`src/rtl/avalon_st_pkt_pkg.sv`:
```
// Shared types and helpers for the Avalon-ST packet generator.
// Imported by the top and by the beat-pattern builder.
package avalon_st_pkt_pkg;

    typedef enum logic [1:0] {
        StIdle,
        StSend,
        StGap,
        StDone
    } state_t;

    typedef enum logic {
        PatIncr  = 1'b0,
        PatConst = 1'b1
    } pattern_t;

    // Beats needed to carry a packet; a zero length is treated as one byte.
    function automatic int unsigned beats_for_len(input int unsigned len,
                                                  input int unsigned bytes);
        int unsigned eff_len;
        eff_len = (len == 0) ? 1 : len;
        return (eff_len + bytes - 1) / bytes;
    endfunction

endpackage

```
`src/rtl/avalon_st_beat_pattern.sv`:
```
// Combinational beat builder: fills one data word with the payload pattern,
// first symbol in the top byte, symbols past the valid count driven to zero.
module avalon_st_beat_pattern
    import avalon_st_pkt_pkg::*;
#(
    parameter int unsigned WIDTH = 64,
    parameter int unsigned BYTES = WIDTH / 8,
    parameter int unsigned LEN_W = 16,
    parameter int unsigned VB_W  = 4
) (
    input  logic [15:0]      pkt_idx_i,
    input  logic [LEN_W-1:0] byte_off_i,
    input  pattern_t         mode_i,
    input  logic [7:0]       seed_i,
    input  logic [VB_W-1:0]  valid_bytes_i,
    output logic [WIDTH-1:0] data_o
);

    logic [7:0] base;

    // Only the low byte of the sum matters: all pattern arithmetic is mod 256.
    assign base = 8'(32'(seed_i) + 32'(pkt_idx_i) + 32'(byte_off_i));

    always_comb begin
        data_o = '0;
        for (int unsigned i = 0; i < BYTES; i++) begin
            if (i < 32'(valid_bytes_i)) begin
                data_o[WIDTH-1-8*i -: 8] = (mode_i == PatConst) ? seed_i : base + 8'(i);
            end
        end
    end

endmodule

```
`src/rtl/avalon_st_pkt_gen.sv`:
```
// Avalon-ST packet generator: runs of fixed-length packets with a selectable
// payload pattern, programmable inter-packet gap and ready backpressure.
module avalon_st_pkt_gen
    import avalon_st_pkt_pkg::*;
#(
    parameter int unsigned WIDTH       = 64,
    parameter int unsigned BYTES       = WIDTH / 8,
    parameter int unsigned EMPTY_WIDTH = $clog2(WIDTH / 8),
    parameter int unsigned LEN_W       = 16,
    parameter int unsigned GAP_W       = 8
) (
    input  logic                   clk,
    input  logic                   rst,
    input  logic                   start,
    input  logic [LEN_W-1:0]       pkt_len,
    input  logic [15:0]            pkt_count,
    input  logic [GAP_W-1:0]       gap,
    input  logic                   mode,
    input  logic [7:0]             seed,
    output logic [WIDTH-1:0]       data,
    output logic                   valid,
    input  logic                   ready,
    output logic                   sop,
    output logic                   eop,
    output logic [EMPTY_WIDTH-1:0] empty,
    output logic                   busy,
    output logic                   done,
    output logic [15:0]            pkts_sent
);

    localparam int unsigned VB_W = EMPTY_WIDTH + 1;

    if ((WIDTH % 8) != 0 || WIDTH < 16) begin : g_width_check
        $error("WIDTH must be a multiple of 8 and at least 16");
    end

    state_t                 state_q, state_d;
    logic [LEN_W-1:0]       nb_q, nb_d;
    logic [EMPTY_WIDTH-1:0] last_empty_q, last_empty_d;
    logic [15:0]            count_q, count_d;
    logic [GAP_W-1:0]       gap_q, gap_d;
    pattern_t               mode_q, mode_d;
    logic [7:0]             seed_q, seed_d;
    logic [GAP_W-1:0]       gap_cnt_q, gap_cnt_d;
    logic [LEN_W-1:0]       beat_idx_q, beat_idx_d;
    logic [15:0]            pkts_sent_q, pkts_sent_d;
    logic                   valid_q, valid_d;
    logic                   sop_q, sop_d;
    logic                   eop_q, eop_d;
    logic [EMPTY_WIDTH-1:0] empty_q, empty_d;
    logic [WIDTH-1:0]       data_q, data_d;
    logic                   busy_q, busy_d;
    logic                   done_q, done_d;

    logic [LEN_W-1:0]       start_len_eff;
    logic [LEN_W-1:0]       start_nb;
    logic [EMPTY_WIDTH-1:0] start_last_empty;

    // Parameters of the beat to be presented next, valid when load_beat is set.
    logic                   load_beat;
    logic                   clear_beat;
    logic [LEN_W-1:0]       nxt_idx;
    logic [LEN_W-1:0]       nxt_off;
    logic [15:0]            nxt_pkt;
    pattern_t               nxt_mode;
    logic [7:0]             nxt_seed;
    logic [LEN_W-1:0]       nxt_nb;
    logic [EMPTY_WIDTH-1:0] nxt_last_empty;
    logic                   nxt_eop;
    logic [VB_W-1:0]        vbytes;
    logic [WIDTH-1:0]       pat_data;

    assign start_len_eff    = (pkt_len == '0) ? LEN_W'(1) : pkt_len;
    assign start_nb         = LEN_W'(beats_for_len(32'(pkt_len), BYTES));
    assign start_last_empty = EMPTY_WIDTH'(32'(start_nb) * BYTES - 32'(start_len_eff));
    assign nxt_off          = LEN_W'(32'(nxt_idx) * BYTES);

    always_comb begin
        state_d        = state_q;
        nb_d           = nb_q;
        last_empty_d   = last_empty_q;
        count_d        = count_q;
        gap_d          = gap_q;
        mode_d         = mode_q;
        seed_d         = seed_q;
        gap_cnt_d      = gap_cnt_q;
        beat_idx_d     = beat_idx_q;
        pkts_sent_d    = pkts_sent_q;
        valid_d        = valid_q;
        sop_d          = sop_q;
        eop_d          = eop_q;
        empty_d        = empty_q;
        busy_d         = busy_q;
        done_d         = 1'b0;
        load_beat      = 1'b0;
        clear_beat     = 1'b0;
        nxt_idx        = beat_idx_q;
        nxt_pkt        = pkts_sent_q;
        nxt_mode       = mode_q;
        nxt_seed       = seed_q;
        nxt_nb         = nb_q;
        nxt_last_empty = last_empty_q;

        unique case (state_q)
            StIdle: begin
                if (start) begin
                    count_d      = pkt_count;
                    gap_d        = gap;
                    mode_d       = pattern_t'(mode);
                    seed_d       = seed;
                    nb_d         = start_nb;
                    last_empty_d = start_last_empty;
                    pkts_sent_d  = '0;
                    busy_d       = 1'b1;
                    if (pkt_count == '0) begin
                        state_d = StDone;
                        done_d  = 1'b1;
                    end else begin
                        // Latched copies are not visible yet, so build from the inputs.
                        state_d        = StSend;
                        load_beat      = 1'b1;
                        nxt_idx        = '0;
                        nxt_pkt        = '0;
                        nxt_mode       = pattern_t'(mode);
                        nxt_seed       = seed;
                        nxt_nb         = start_nb;
                        nxt_last_empty = start_last_empty;
                    end
                end
            end
            StSend: begin
                if (valid_q && ready) begin
                    if (eop_q) begin
                        pkts_sent_d = pkts_sent_q + 16'd1;
                        if (pkts_sent_q + 16'd1 == count_q) begin
                            state_d    = StDone;
                            done_d     = 1'b1;
                            clear_beat = 1'b1;
                        end else if (gap_q != '0) begin
                            state_d    = StGap;
                            gap_cnt_d  = gap_q;
                            clear_beat = 1'b1;
                        end else begin
                            load_beat = 1'b1;
                            nxt_idx   = '0;
                            nxt_pkt   = pkts_sent_q + 16'd1;
                        end
                    end else begin
                        load_beat = 1'b1;
                        nxt_idx   = beat_idx_q + LEN_W'(1);
                    end
                end
            end
            StGap: begin
                if (gap_cnt_q == GAP_W'(1)) begin
                    state_d   = StSend;
                    load_beat = 1'b1;
                    nxt_idx   = '0;
                end else begin
                    gap_cnt_d = gap_cnt_q - GAP_W'(1);
                end
            end
            StDone: begin
                state_d = StIdle;
                busy_d  = 1'b0;
            end
            default: begin
                state_d = StIdle;
            end
        endcase

        nxt_eop = (nxt_idx == nxt_nb - LEN_W'(1));
        vbytes  = nxt_eop ? VB_W'(BYTES) - VB_W'(nxt_last_empty) : VB_W'(BYTES);

        if (load_beat) begin
            beat_idx_d = nxt_idx;
            valid_d    = 1'b1;
            sop_d      = (nxt_idx == '0);
            eop_d      = nxt_eop;
            empty_d    = nxt_eop ? nxt_last_empty : '0;
        end else if (clear_beat) begin
            valid_d = 1'b0;
            sop_d   = 1'b0;
            eop_d   = 1'b0;
            empty_d = '0;
        end
    end

    avalon_st_beat_pattern #(
        .WIDTH(WIDTH),
        .BYTES(BYTES),
        .LEN_W(LEN_W),
        .VB_W (VB_W)
    ) u_beat_pattern (
        .pkt_idx_i    (nxt_pkt),
        .byte_off_i   (nxt_off),
        .mode_i       (nxt_mode),
        .seed_i       (nxt_seed),
        .valid_bytes_i(vbytes),
        .data_o       (pat_data)
    );

    always_comb begin
        data_d = data_q;
        if (load_beat) begin
            data_d = pat_data;
        end else if (clear_beat) begin
            data_d = '0;
        end
    end

    always_ff @(posedge clk or posedge rst) begin
        if (rst) begin
            state_q      <= StIdle;
            nb_q         <= '0;
            last_empty_q <= '0;
            count_q      <= '0;
            gap_q        <= '0;
            mode_q       <= PatIncr;
            seed_q       <= '0;
            gap_cnt_q    <= '0;
            beat_idx_q   <= '0;
            pkts_sent_q  <= '0;
            valid_q      <= 1'b0;
            sop_q        <= 1'b0;
            eop_q        <= 1'b0;
            empty_q      <= '0;
            data_q       <= '0;
            busy_q       <= 1'b0;
            done_q       <= 1'b0;
        end else begin
            state_q      <= state_d;
            nb_q         <= nb_d;
            last_empty_q <= last_empty_d;
            count_q      <= count_d;
            gap_q        <= gap_d;
            mode_q       <= mode_d;
            seed_q       <= seed_d;
            gap_cnt_q    <= gap_cnt_d;
            beat_idx_q   <= beat_idx_d;
            pkts_sent_q  <= pkts_sent_d;
            valid_q      <= valid_d;
            sop_q        <= sop_d;
            eop_q        <= eop_d;
            empty_q      <= empty_d;
            data_q       <= data_d;
            busy_q       <= busy_d;
            done_q       <= done_d;
        end
    end

    assign data      = data_q;
    assign valid     = valid_q;
    assign sop       = sop_q;
    assign eop       = eop_q;
    assign empty     = empty_q;
    assign busy      = busy_q;
    assign done      = done_q;
    assign pkts_sent = pkts_sent_q;

endmodule

```
`config.mk`:
```
export PLATFORM = asap7
export DESIGN_NAME = avalon_st_pkt_gen
export DESIGN_NICKNAME = d
export VERILOG_FILES = /design/src/rtl/avalon_st_pkt_pkg.sv /design/src/rtl/avalon_st_beat_pattern.sv /design/src/rtl/avalon_st_pkt_gen.sv
export SDC_FILE = /design/constraint.sdc
export NUM_CORES = 1
export LEC_CHECK = 0
export BUFFER_PORTS_ARGS = -buffer_cell BUFx2_ASAP7_75t_R
export CORE_AREA = 1.2 1.2 25.9 26.1
export CORNER = TC
export CTS_BUF_LIST = BUFx4_ASAP7_75t_R BUFx8_ASAP7_75t_R
export DETAILED_ROUTE_END_ITERATION = 10
export DIE_AREA = 0 0 27.1 27.3
export HOLD_SLACK_MARGIN = 3.0
export SETUP_SLACK_MARGIN = 10.0
export SLEW_MARGIN = 20
export SYNTH_ARGS = -nofsm -noshare
export SYNTH_HDL_FRONTEND = slang
export SYNTH_SLANG_ARGS = --single-unit
```
`constraint.sdc`:
```
# times in ps, capacitances in fF
create_clock -name clk -period 1020 [get_ports clk]
set_input_delay 204 -clock clk [delete_from_list [all_inputs] [get_ports clk]]
set_output_delay 204 -clock clk [all_outputs]
set_load 1 [all_outputs]
```
==> reports/qor.txt, run 1 <==
slowest stage delay, CP: 80 ps
worst hold path type: flip-flop to flip-flop
asr flop ratio synth: 100%
# rows: 91
setup TNS: 0 ps
Final ANT Viol Nets: 0
fill count: 2867
Clock Path Buffers: 2
Via Count: 14.1k
hold_ws: 56.3 ps
Netlist cell types: 41
area of the multi-input gates: 106 sq um
RSZ-0062 raised after global routing: false
sequential element share of the synthesized area: 34.3%
Warnings, synthesis: 1
Gate Count Post-Synth: 1353
reg2reg path depth: 22
Final min period: 987 ps
DRC: 0
average routed wire per standard cell: 2.67 um
Pleak: 144 nW
height of the die: 27.3 um
Area growth syn-to-layout: 12.7%
Slew Viols, Final: 50
WS Path Type: flip-flop to flip-flop
status: finished with violations
# clock sinks: 164
CTS Root Cell: BUFx8
Non-Filler Instances: 1813
worst reg2reg path startpoint: pkts_sent[3]
Critical Path RT: 1080 ps
share of layout cells above drive strength 1: 31.8%
CTS tree: done
r2r endpoint: data[55]
Worst-Margin Slew: 359 ps
vias in the first global route: 12.4k
failing checks: slew limit
n_diodes: 0
PortBufs: 140
Area contributors post-synth: DFFASRHQNx1 34%, OA21x2 5.7%, NAND2x1 4.6%, XNOR2x2 4.3%, AO21x1 4.3%
Mapped Avg Cell Area: 0.134 sq um
Setup Viol. Count Final: 0
final hold vios: 0
final WL: 4830 um
Placed Cells incl. Taps: 1781
WHS Path Cells: 1
Yosys top cell by area: DFFASRHQNx1
CP max-delay cell: OR4x2
post-route clock period utilization: 96.8%
final net count: 1679
Synth top area share: 34.3%
CP max FO: 24
Main synth FF type: DFFASRHQNx1
skew final: 7.80 ps
first-pass GRT wire length: 7220 um
hold worst-path end: sop
first-iteration detailed-routing DRC count: 427
Worst-path clk slew: 18 ps
Crit. End Element: flip-flop
fmax: 1010 MHz
Clock Latency Late Sink: 71 ps
Core Box Area: 605 sq um
Pre-antenna DRT Iters: 4
most instantiated library cell after synthesis: DFFASRHQNx1
register-to-register setup slack: 33 ps
die width: 27.1 um
FF+latch area: 62.2 sq um
CTS H-tree depth: 4
Pwr per Cell Area: 6170 nW/um^2
IO Pins: 141
Util after Layout: 33.7%
maxcap violations: 0
GRT Residual Overflow: 0
Tot Pwr: 1.26 mW
nature of the critical path startpoint: flip-flop
die area: 740 sq um
largest net degree at the start of global routing: 115
worst vdd rail ir drop: 2610 uV
CP startpoint: pkts_sent[3]
HPWL Detailed: 3760 um
Synth Cell Area: 181 sq um
Worst EP arrival: 1047 ps
vias per cell: 7.75
min-delay src: sop
routability cong.: 0.594
initial core utilization: 29.9%
FF+latch count, synth: 164
GR Util All Layers: 7.85%
total CTS buffers: 17
Critical Path, Cell by Cell: OR4x2, OR4x1, OR3x1, AO21x1, OR5x1, BUFx3, NAND2x1, OR3x1, OA21x2, FAx1, MAJx2, INVx1, FAx1, INVx1, FAx1, XOR2x2, XNOR2x2, XNOR2x2, XNOR2x2, AOI21x1, AOI21x1, AO32x1
list of most frequent post-synthesis cells: 164 x DFFASRHQNx1, 154 x INVx1, 101 x OA21x2, 96 x NAND2x1, 89 x AO21x1
Slew HR: -12.2%
[placed cells by master, fill, tap and decap left out, types with 5 or more instances in the layout]
| cell | n |
|---|---|
| OAI21x1 | 49 |
| OA21x2 | 101 |
| AO22x1 | 13 |
| BUFx2 | 140 |
| FAx1 | 8 |
| OA211x2 | 17 |
| BUFx3 | 24 |
| AO32x1 | 49 |
| NAND2x1 | 96 |
| INVx2 | 6 |
| AOI21x1 | 39 |
| NAND3x1 | 8 |
| NOR2x1 | 41 |
| OA31x2 | 9 |
| INVx1 | 153 |
| AO221x1 | 11 |
| AND2x2 | 66 |
| OR3x1 | 60 |
| NOR3x1 | 16 |
| BUFx8 | 18 |
| AND4x1 | 24 |
| AND5x1 | 8 |
| TIEHIx1 | 164 |
| AO31x2 | 5 |
| OR4x1 | 33 |
| AOI211x1 | 7 |
| OR2x2 | 34 |
| DFFASRHQNx1 | 164 |
| AO21x1 | 89 |
| OR5x1 | 10 |
| XNOR2x2 | 49 |
| AND3x1 | 41 |
| XOR2x2 | 20 |
| AO211x2 | 6 |
| OAI22x1 | 19 |
[per-stage QoR]
| step | area [sq um] | setup WS, ps |
|---|---|---|
| after detailed placement | 200 | 13.3 |
| after CTS | 204 | 27.9 |
| after global placement | 200 | 29.2 |
| after floorplan | 188 | 11.8 |
| final | 204 | 33.1 |
| after global routing | 204 | 11.1 |
[critical path: cells and delay by family, from the launching register on]
kind | cells | cell delay (ps)
buffers and inverters | 3 | 84
AO/OA/AOI/OAI | 5 | 159
AND/OR/NAND/NOR | 6 | 344
adder cells (fa/ha/maj) | 4 | 151
flip-flops | 1 | 76
XOR/XNOR | 4 | 149
[state kept, by name (all words and copies together) (netlist names), 3 cells and up]
register / flops
data: 64
beat_idx_q: 16
count_q: 16
pkts_sent: 16
nb_q: 14
gap_cnt_q: 8
gap_q: 8
seed_q: 8
empty: 3
last_empty_q: 3
[metal layers]
layer | wire length, um | up-vias | GRT usage, %
M7 | 0 | - | 0
M6 | 0 | 0 | 0
M5 | 149 | 0 | 2.36
M4 | 448 | 91 | 2.45
M3 | 2380 | 840 | 15.6
M2 | 1860 | 7985 | 18.0
M1 | - | 5135 | -
[where the power goes]
group	switching (mW)	internal (mW)	leakage, nW
logic	0.403	0.375	109
clock network	0.0727	0.0696	5.45
registers	0.0517	0.287	29.0
[how the worst max path moves through the flow]
| stage | to | slack, ps | cells past startpoint |
|---|---|---|---|
| global route | data[55] | 11 | 22 |
| CTS | data[55] | 28 | 22 |
| finish | data[55] | 33 | 22 |
| floorplan | data[47] | 12 | 24 |
| global placement | data[55] | 29 | 22 |
| detailed placement | data[55] | 13 | 22 |
[area by class of cell]
class | count | share of cell area (%)
Tap cell | 182 | 2.60
Sequential cell | 164 | 30.5
Timing Repair Buffer | 165 | 6.10
Inverter | 154 | 3.32
Tie cell | 164 | 3.52
Clock buffer | 22 | 1.74
Multi-Input combinational cell | 952 | 51.8
Clock inverter | 10 | 0.436
[kinds of logic after synthesis]
logic type                 share of synthesized area, %
AOI/OAI and AO/OA                                  28.0
xor gates and xnor gates                           6.40
adders and majority gates                          1.05
buffers and inverters                              7.27
DFF                                                34.3
other                                            0.0242
and+or+nand+nor                                    22.9
[what timing repair did]
action                                  4_1_cts  5_1_grt
setup buffers                                 0        0
resized for setup                             0        2
hold endpoints to repair                      0        0
endpoints found under the setup margin        0        7
hold buffers                                  0        0
Power figures use the tool's default switching activity.
==> inputs of run 2 (changes only) <==
--- a/config.mk
+++ b/config.mk
@@ -6,12 +6,16 @@
 export NUM_CORES = 1
 export LEC_CHECK = 0
 export BUFFER_PORTS_ARGS = -buffer_cell BUFx2_ASAP7_75t_R
+export CELL_PAD_IN_SITES_DETAIL_PLACEMENT = 2
+export CELL_PAD_IN_SITES_GLOBAL_PLACEMENT = 2
 export CORE_AREA = 1.2 1.2 25.9 26.1
 export CORNER = TC
 export CTS_BUF_LIST = BUFx4_ASAP7_75t_R BUFx8_ASAP7_75t_R
 export DETAILED_ROUTE_END_ITERATION = 10
 export DIE_AREA = 0 0 27.1 27.3
 export HOLD_SLACK_MARGIN = 3.0
+export MAX_ROUTING_LAYER = M5
+export PLACE_DENSITY_LB_ADDON = 0.1
 export SETUP_SLACK_MARGIN = 10.0
 export SLEW_MARGIN = 20
 export SYNTH_ARGS = -nofsm -noshare
==> run 2 against run 1 <==
The run now ends clean. Sequential share of layout area fell by 0.39 points. Flip-flop and latch count did not move. Design area rose by 1.3%. Global-route usage rose by 4.0 points. Non-clock buffer count rose by 5. Final cell count rose by 0.28%. Utilization rose by 0.43 points. Via count rose by 1.3%. Clock skew rose by 3.5 ps. Fmax rose by 0.56%. Worst setup slack improved by 5.5 ps. Register-to-register slack improved by 6 ps. Largest power group unchanged.
==> reports/qor.txt, run 2 (synthesis gave the netlist of run 1 again) <==
die area: 740 sq um (unchanged)
Worst EP arrival: 1045 ps (-2 ps)
worst vdd rail ir drop: 1890 uV (-28%)
slowest stage delay, CP: 86 ps (+5 ps)
Net Sw Power: 0.563 mW (+6.7%)
Clock Latency Late Sink: 78 ps (+7 ps)
post-route clock period utilization: 96.2% (-0.54 points)
total CTS buffers: 17 (unchanged)
status: finished clean
maxcap violations: 0 (unchanged)
routability cong.: 0.619 (+4.3%)
initial core utilization: 29.9% (unchanged)
hold_buf cts: 0 (unchanged)
Crit. path cell count: 22 (unchanged)
PortBufs: 140 (unchanged)
final hold vios: 0 (unchanged)
fmax: 1020 MHz (+0.56%)
Area growth syn-to-layout: 14.1%
worst hold path type: flip-flop to flip-flop
# clock sinks: 164 (unchanged)
RSZ-0062 raised after global routing: false
M3 routed WL: 2650 um (+11%)
Setup Viol. Count Final: 0 (unchanged)
average routed wire per standard cell: 3.09 um (+16%)
Crit. End Element: flip-flop
M2 wire length: 2580 um (+39%)
Worst-path clk slew: 21 ps (+3 ps)
CP max-delay cell: DFFASRHQNx1
Critical Path, Cell by Cell: OR4x1, OR4x1, OR3x1, AO21x1, OR5x1, BUFx3, NAND2x1, OR3x1, OA21x2, FAx1, MAJx2, INVx1, FAx1, INVx1, FAx1, XOR2x2, XNOR2x2, XNOR2x2, XNOR2x2, AOI21x1, AOI21x1, AO32x1
Core Box Area: 605 sq um (unchanged)
WS Path Type: flip-flop to flip-flop
Via Count: 14.2k (+1.3%)
first-iteration detailed-routing DRC count: 301 (-30%)
n_diodes: 0 (unchanged)
Buf/Inv on CP: 3 (unchanged)
Placed Cells incl. Taps: 1785 (+0.22%)
setup TNS: 0 ps (unchanged)
combinational share of power: 61.3% (-0.5 points)
Final ANT Viol Nets: 0 (unchanged)
height of the die: 27.3 um (unchanged)
IO Pins: 141 (unchanged)
Worst-Margin Slew: 237 ps (-123 ps)
Tot Pwr: 1.29 mW (+2.7%)
Pwr per Cell Area: 6250 nW/um^2 (+1.4%)
CP delay by family, top: simple AND/OR/NAND/NOR gates
final net count: 1684 (+0.30%)
CTS H-tree depth: 4 (unchanged)
vias in the first global route: 13.0k (+4.4%)
CP max FO: 15 (-38%)
nature of the critical path startpoint: flip-flop
Int Power: 0.730 mW (-0.20%)
first-pass GRT wire length: 8220 um (+14%)
Non-Filler Instances: 1818 (+0.28%)
final WL: 5620 um (+16%)
WHS Path Cells: 1 (unchanged)
GR Util All Layers: 11.9% (+4.0 points)
skew final: 11.3 ps (+3.47 ps)
largest net degree at the start of global routing: 102 (-11%)
postcts setup bufs: 0 (unchanged)
CTS resizes: 0 (unchanged)
GRT Residual Overflow: 0 (unchanged)
reg2reg path depth: 22 (unchanged)
CTS Root Cell: BUFx8
max reg flops: 64 (unchanged)
Critical Path RT: 1084 ps (+4 ps)
DRC: 0 (unchanged)
sequential share of power: 26.2% (-0.7 points)
share of layout cells above drive strength 1: 31.8% (+0.086 points)
die width: 27.1 um (unchanged)
Final min period: 981 ps (-5.52 ps)
Clock Power Share: 12.5% (+1.2 points)
Pre-antenna DRT Iters: 4 (unchanged)
M4 WL: 248 um (-45%)
highest routed layer: M5
most frequent cells in the layout: 164 x DFFASRHQNx1, 164 x TIEHIx1, 153 x INVx1
Slew Viols, Final: 0 (-100%)
Pleak: 147 nW (+1.9%)
Switching Share: 43.5% (+1.6 points)
Clock Path Buffers: 2 (unchanged)
vias per cell: 7.83 (+1.0%)
CTS tree: done
# rows: 91 (unchanged)
HPWL Detailed: 4330 um (+15%)
Slew HR: 26.1% (+38 points)
## run 2: area by class of cell
type	count	area (sq um)
clock inverters	15	3.28
clock buffers	17	2.97
flip-flops and latches	164	62.2
well taps	182	5.31
repair buffers	170	13.3
tie cells	164	7.17
fillers	3494	398
inverters	154	6.78
multi-input cells	952	106
## run 2: final timing paths
kind,start,endpoint,slack (ps)
max,pkts_sent[5],data[55],39
min,sop,sop,56
max reg2reg,pkts_sent[5],data[55],39
min reg2reg,sop,sop,56
max in group asynchronous,rst,pkts_sent[7],668
min in group asynchronous,rst,gap_cnt_q[7],149
## run 2: power by group through the flow
stage | logic (mW) | registers [mW] | clock network [mW]
after floorplan | 0.644 | 0.337 | 0
after global placement | 0.790 | 0.345 | 0
after detailed placement | 0.794 | 0.345 | 0
after CTS | 0.796 | 0.340 | 0.165
after global routing | 0.833 | 0.344 | 0.172
final | 0.793 | 0.339 | 0.161
## run 2: routing by layer
layer	track usage, %	vias up
M7	-	-
M6	-	0
M5	2.19	0
M4	1.85	109
M3	17.6	492
M2	23.0	8492
M1	-	5144
## run 2: per-stage QoR
| step | cell area, sq um | util, % | hold slack, ps | setup WS (ps) |
|---|---|---|---|---|
| 3_5_place_dp | 200 | 33.1 | 57.6 | 30.6 |
| 5_1_grt | 207 | 34.2 | 59.5 | 10.5 |
| 4_1_cts | 206 | 34.1 | 57.1 | 44.9 |
| 3_3_place_gp | 200 | 33.1 | 57.6 | 37.0 |
| 6_report | 207 | 34.2 | 56.4 | 38.6 |
| 2_1_floorplan | 188 | - | 54.8 | 11.8 |
==> inputs of run 3 (changes only) <==
--- a/config.mk
+++ b/config.mk
@@ -13,6 +13,7 @@
 export CTS_BUF_LIST = BUFx4_ASAP7_75t_R BUFx8_ASAP7_75t_R
 export DETAILED_ROUTE_END_ITERATION = 10
 export DIE_AREA = 0 0 27.1 27.3
+export GPL_TIMING_DRIVEN = 0
 export HOLD_SLACK_MARGIN = 3.0
 export MAX_ROUTING_LAYER = M5
 export PLACE_DENSITY_LB_ADDON = 0.1
==> run 3 against run 2 <==
Register-to-register slack better by 5 ps. Sequential share of layout area is 0.62 points lower. First-iteration DRC count is 11% higher. Utilization is 0.72 points higher. Worst hold slack worse by 0.071 ps. Via count is 2.5% higher. Non-clock buffer count is 60 higher. Die area stayed put. Count of clock-buffer cells in the layout is 1 higher. Largest power group unchanged.
==> reports/qor.txt, run 3 (synthesis gave the netlist of run 1 again) <==
WHS Path Cells: 1 (unchanged)
final WL: 5760 um (+2.5%)
Worst-path clk slew: 20 ps (about the same)
post-route clock period utilization: 95.7% (-0.50 points)
slowest stage delay, CP: 62 ps (-24 ps)
Slew HR: 62.1% (+36 points)
vias in the first global route: 13.5k (+4.2%)
Util after Layout: 34.9% (+0.72 points)
Worst EP arrival: 1032 ps (-13 ps)
Via Count: 14.6k (+2.5%)
max reg flops: 64 (unchanged)
Clock Latency Late Sink: 75 ps (-2 ps)
most frequent cells in the layout: 204 x BUFx2, 164 x DFFASRHQNx1, 164 x TIEHIx1
CTS tree: done
Setup Viol. Count Final: 0 (unchanged)
Crit. End Element: flip-flop
CTS H-tree depth: 4 (unchanged)
first-pass GRT wire length: 8380 um (+2.0%)
Core Box Area: 605 sq um (unchanged)
HPWL Detailed: 4640 um (+7.2%)
Pwr per Cell Area: 6190 nW/um^2 (-0.97%)
WS Path Type: flip-flop to flip-flop
# rows: 91 (unchanged)
Final min period: 976 ps (-5.09 ps)
GRT Residual Overflow: 0 (unchanged)
status: finished clean
die area: 740 sq um (unchanged)
Slew Viols, Final: 0 (unchanged)
routability cong.: 0.618 (-0.21%)
total CTS buffers: 17 (unchanged)
worst vdd rail ir drop: 1890 uV (+0.31%)
Worst-Margin Slew: 121 ps (-115 ps)
GR Util All Layers: 12.2% (+0.32 points)
share of layout cells above drive strength 1: 34.4% (+2.5 points)
PortBufs: 139 (-0.71%)
setup TNS: 0 ps (unchanged)
fmax: 1020 MHz (+0.52%)
DRC: 0 (unchanged)
# clock sinks: 164 (unchanged)
final net count: 1744 (+3.6%)
initial core utilization: 29.9% (unchanged)
first-iteration detailed-routing DRC count: 333 (+11%)
RSZ-0062 raised after global routing: false
average routed wire per standard cell: 3.07 um (-0.75%)
Pleak: 154 nW (+5.3%)
IO Pins: 141 (unchanged)
Critical Path RT: 1075 ps (-8 ps)
final hold vios: 0 (unchanged)
nature of the critical path startpoint: flip-flop
CP max FO: 10 (-5)
CTS Root Cell: BUFx8
leading cell type in the layout, fill and taps excluded: BUFx2
Pre-antenna DRT Iters: 4 (unchanged)
Area growth syn-to-layout: 16.5%
Final ANT Viol Nets: 0 (unchanged)
Tot Pwr: 1.31 mW (+1.1%)
hold_ws: 56.3 ps (-0.0709 ps)
height of the die: 27.3 um (unchanged)
maxcap violations: 0 (unchanged)
CP most frequent cell: XNOR2x2
largest net degree at the start of global routing: 38 (-63%)
Clock Path Buffers: 2 (unchanged)
vias per cell: 7.77 (-0.80%)
die width: 27.1 um (unchanged)
skew final: 11.4 ps (+0.148 ps)
n_diodes: 0 (unchanged)
reg2reg path depth: 29 (+32%)
CP max-delay cell: DFFASRHQNx1
worst hold path type: flip-flop to flip-flop
==> run 3: changes by cell type in the layout (fill, tap and decap cells not counted), sizes merged <==
cell / change
BUF: +61
CKINVDC: -4
INV: +3
==> run 3: final cells by class <==
cell class | instances | area, sq um
Fill cell | 3520 | 394
Multi-Input combinational cell | 952 | 106
Sequential cell | 164 | 62.2
Timing Repair Buffer | 149 | 12.1
Tie cell | 164 | 7.17
Inverter | 154 | 6.78
Buffer | 81 | 6.55
Tap cell | 182 | 5.31
Clock buffer | 18 | 3.15
Clock inverter | 14 | 2.04
==> run 3: through the flow <==
step           instance area [sq um]  cells  worst slack (ps)
2_1_floorplan                    188   1516              11.8
3_5_place_dp                     205   1841              -140
5_1_grt                          211   1878              13.2
4_1_cts                          211   1879              13.2
6_report                         211   1878              43.7
3_3_place_gp                     204   1837              -138
==> run 3: worst paths after layout <==
| path | from | to | slack [ps] |
|---|---|---|---|
| hold / removal | sop | sop | 56 |
| setup reg to reg | pkts_sent[2] | data[23] | 44 |
| hold reg to reg | sop | sop | 56 |
| setup / recovery | pkts_sent[2] | data[23] | 44 |
| min in group asynchronous | rst | seed_q[3] | 147 |
| max in group asynchronous | rst | beat_idx_q[6] | 735 |
==> run 3: per-layer routing <==
layer | GRT usage (%) | vias to the layer above | routed length [um]
M7 | - | - | 0
M6 | - | 0 | 0
M5 | 2.17 | 0 | 145
M4 | 1.73 | 100 | 232
M3 | 18.2 | 527 | 2700
M2 | 23.7 | 8696 | 2680
M1 | - | 5266 | -
==> run 3: what timing repair did <==
action                                  CTS  global route
endpoints found under the setup margin   15             7
setup buffers                             6             0
gates resized for setup                   2             5
cloned                                    0             0
pin swaps                                 3             2
hold buffers                              0             0
==> run 3: power breakdown <==
part | switching, mW | leakage [nW] | total (mW) | internal (mW)
sequential | 0.0524 | 29.0 | 0.339 | 0.286
clock | 0.0846 | 6.11 | 0.153 | 0.0680
combinational | 0.424 | 119 | 0.816 | 0.392
==> run 3: critical path, delay by kind of cell, from the launching register on <==
| kind | cells | cell delay (ps) |
|---|---|---|
| AO/OA/AOI/OAI | 4 | 92 |
| adder cells (fa/ha/maj) | 5 | 149 |
| buffers and inverters | 8 | 211 |
| flip-flops | 1 | 62 |
| AND/OR/NAND/NOR | 7 | 251 |
| XOR/XNOR | 5 | 182 |
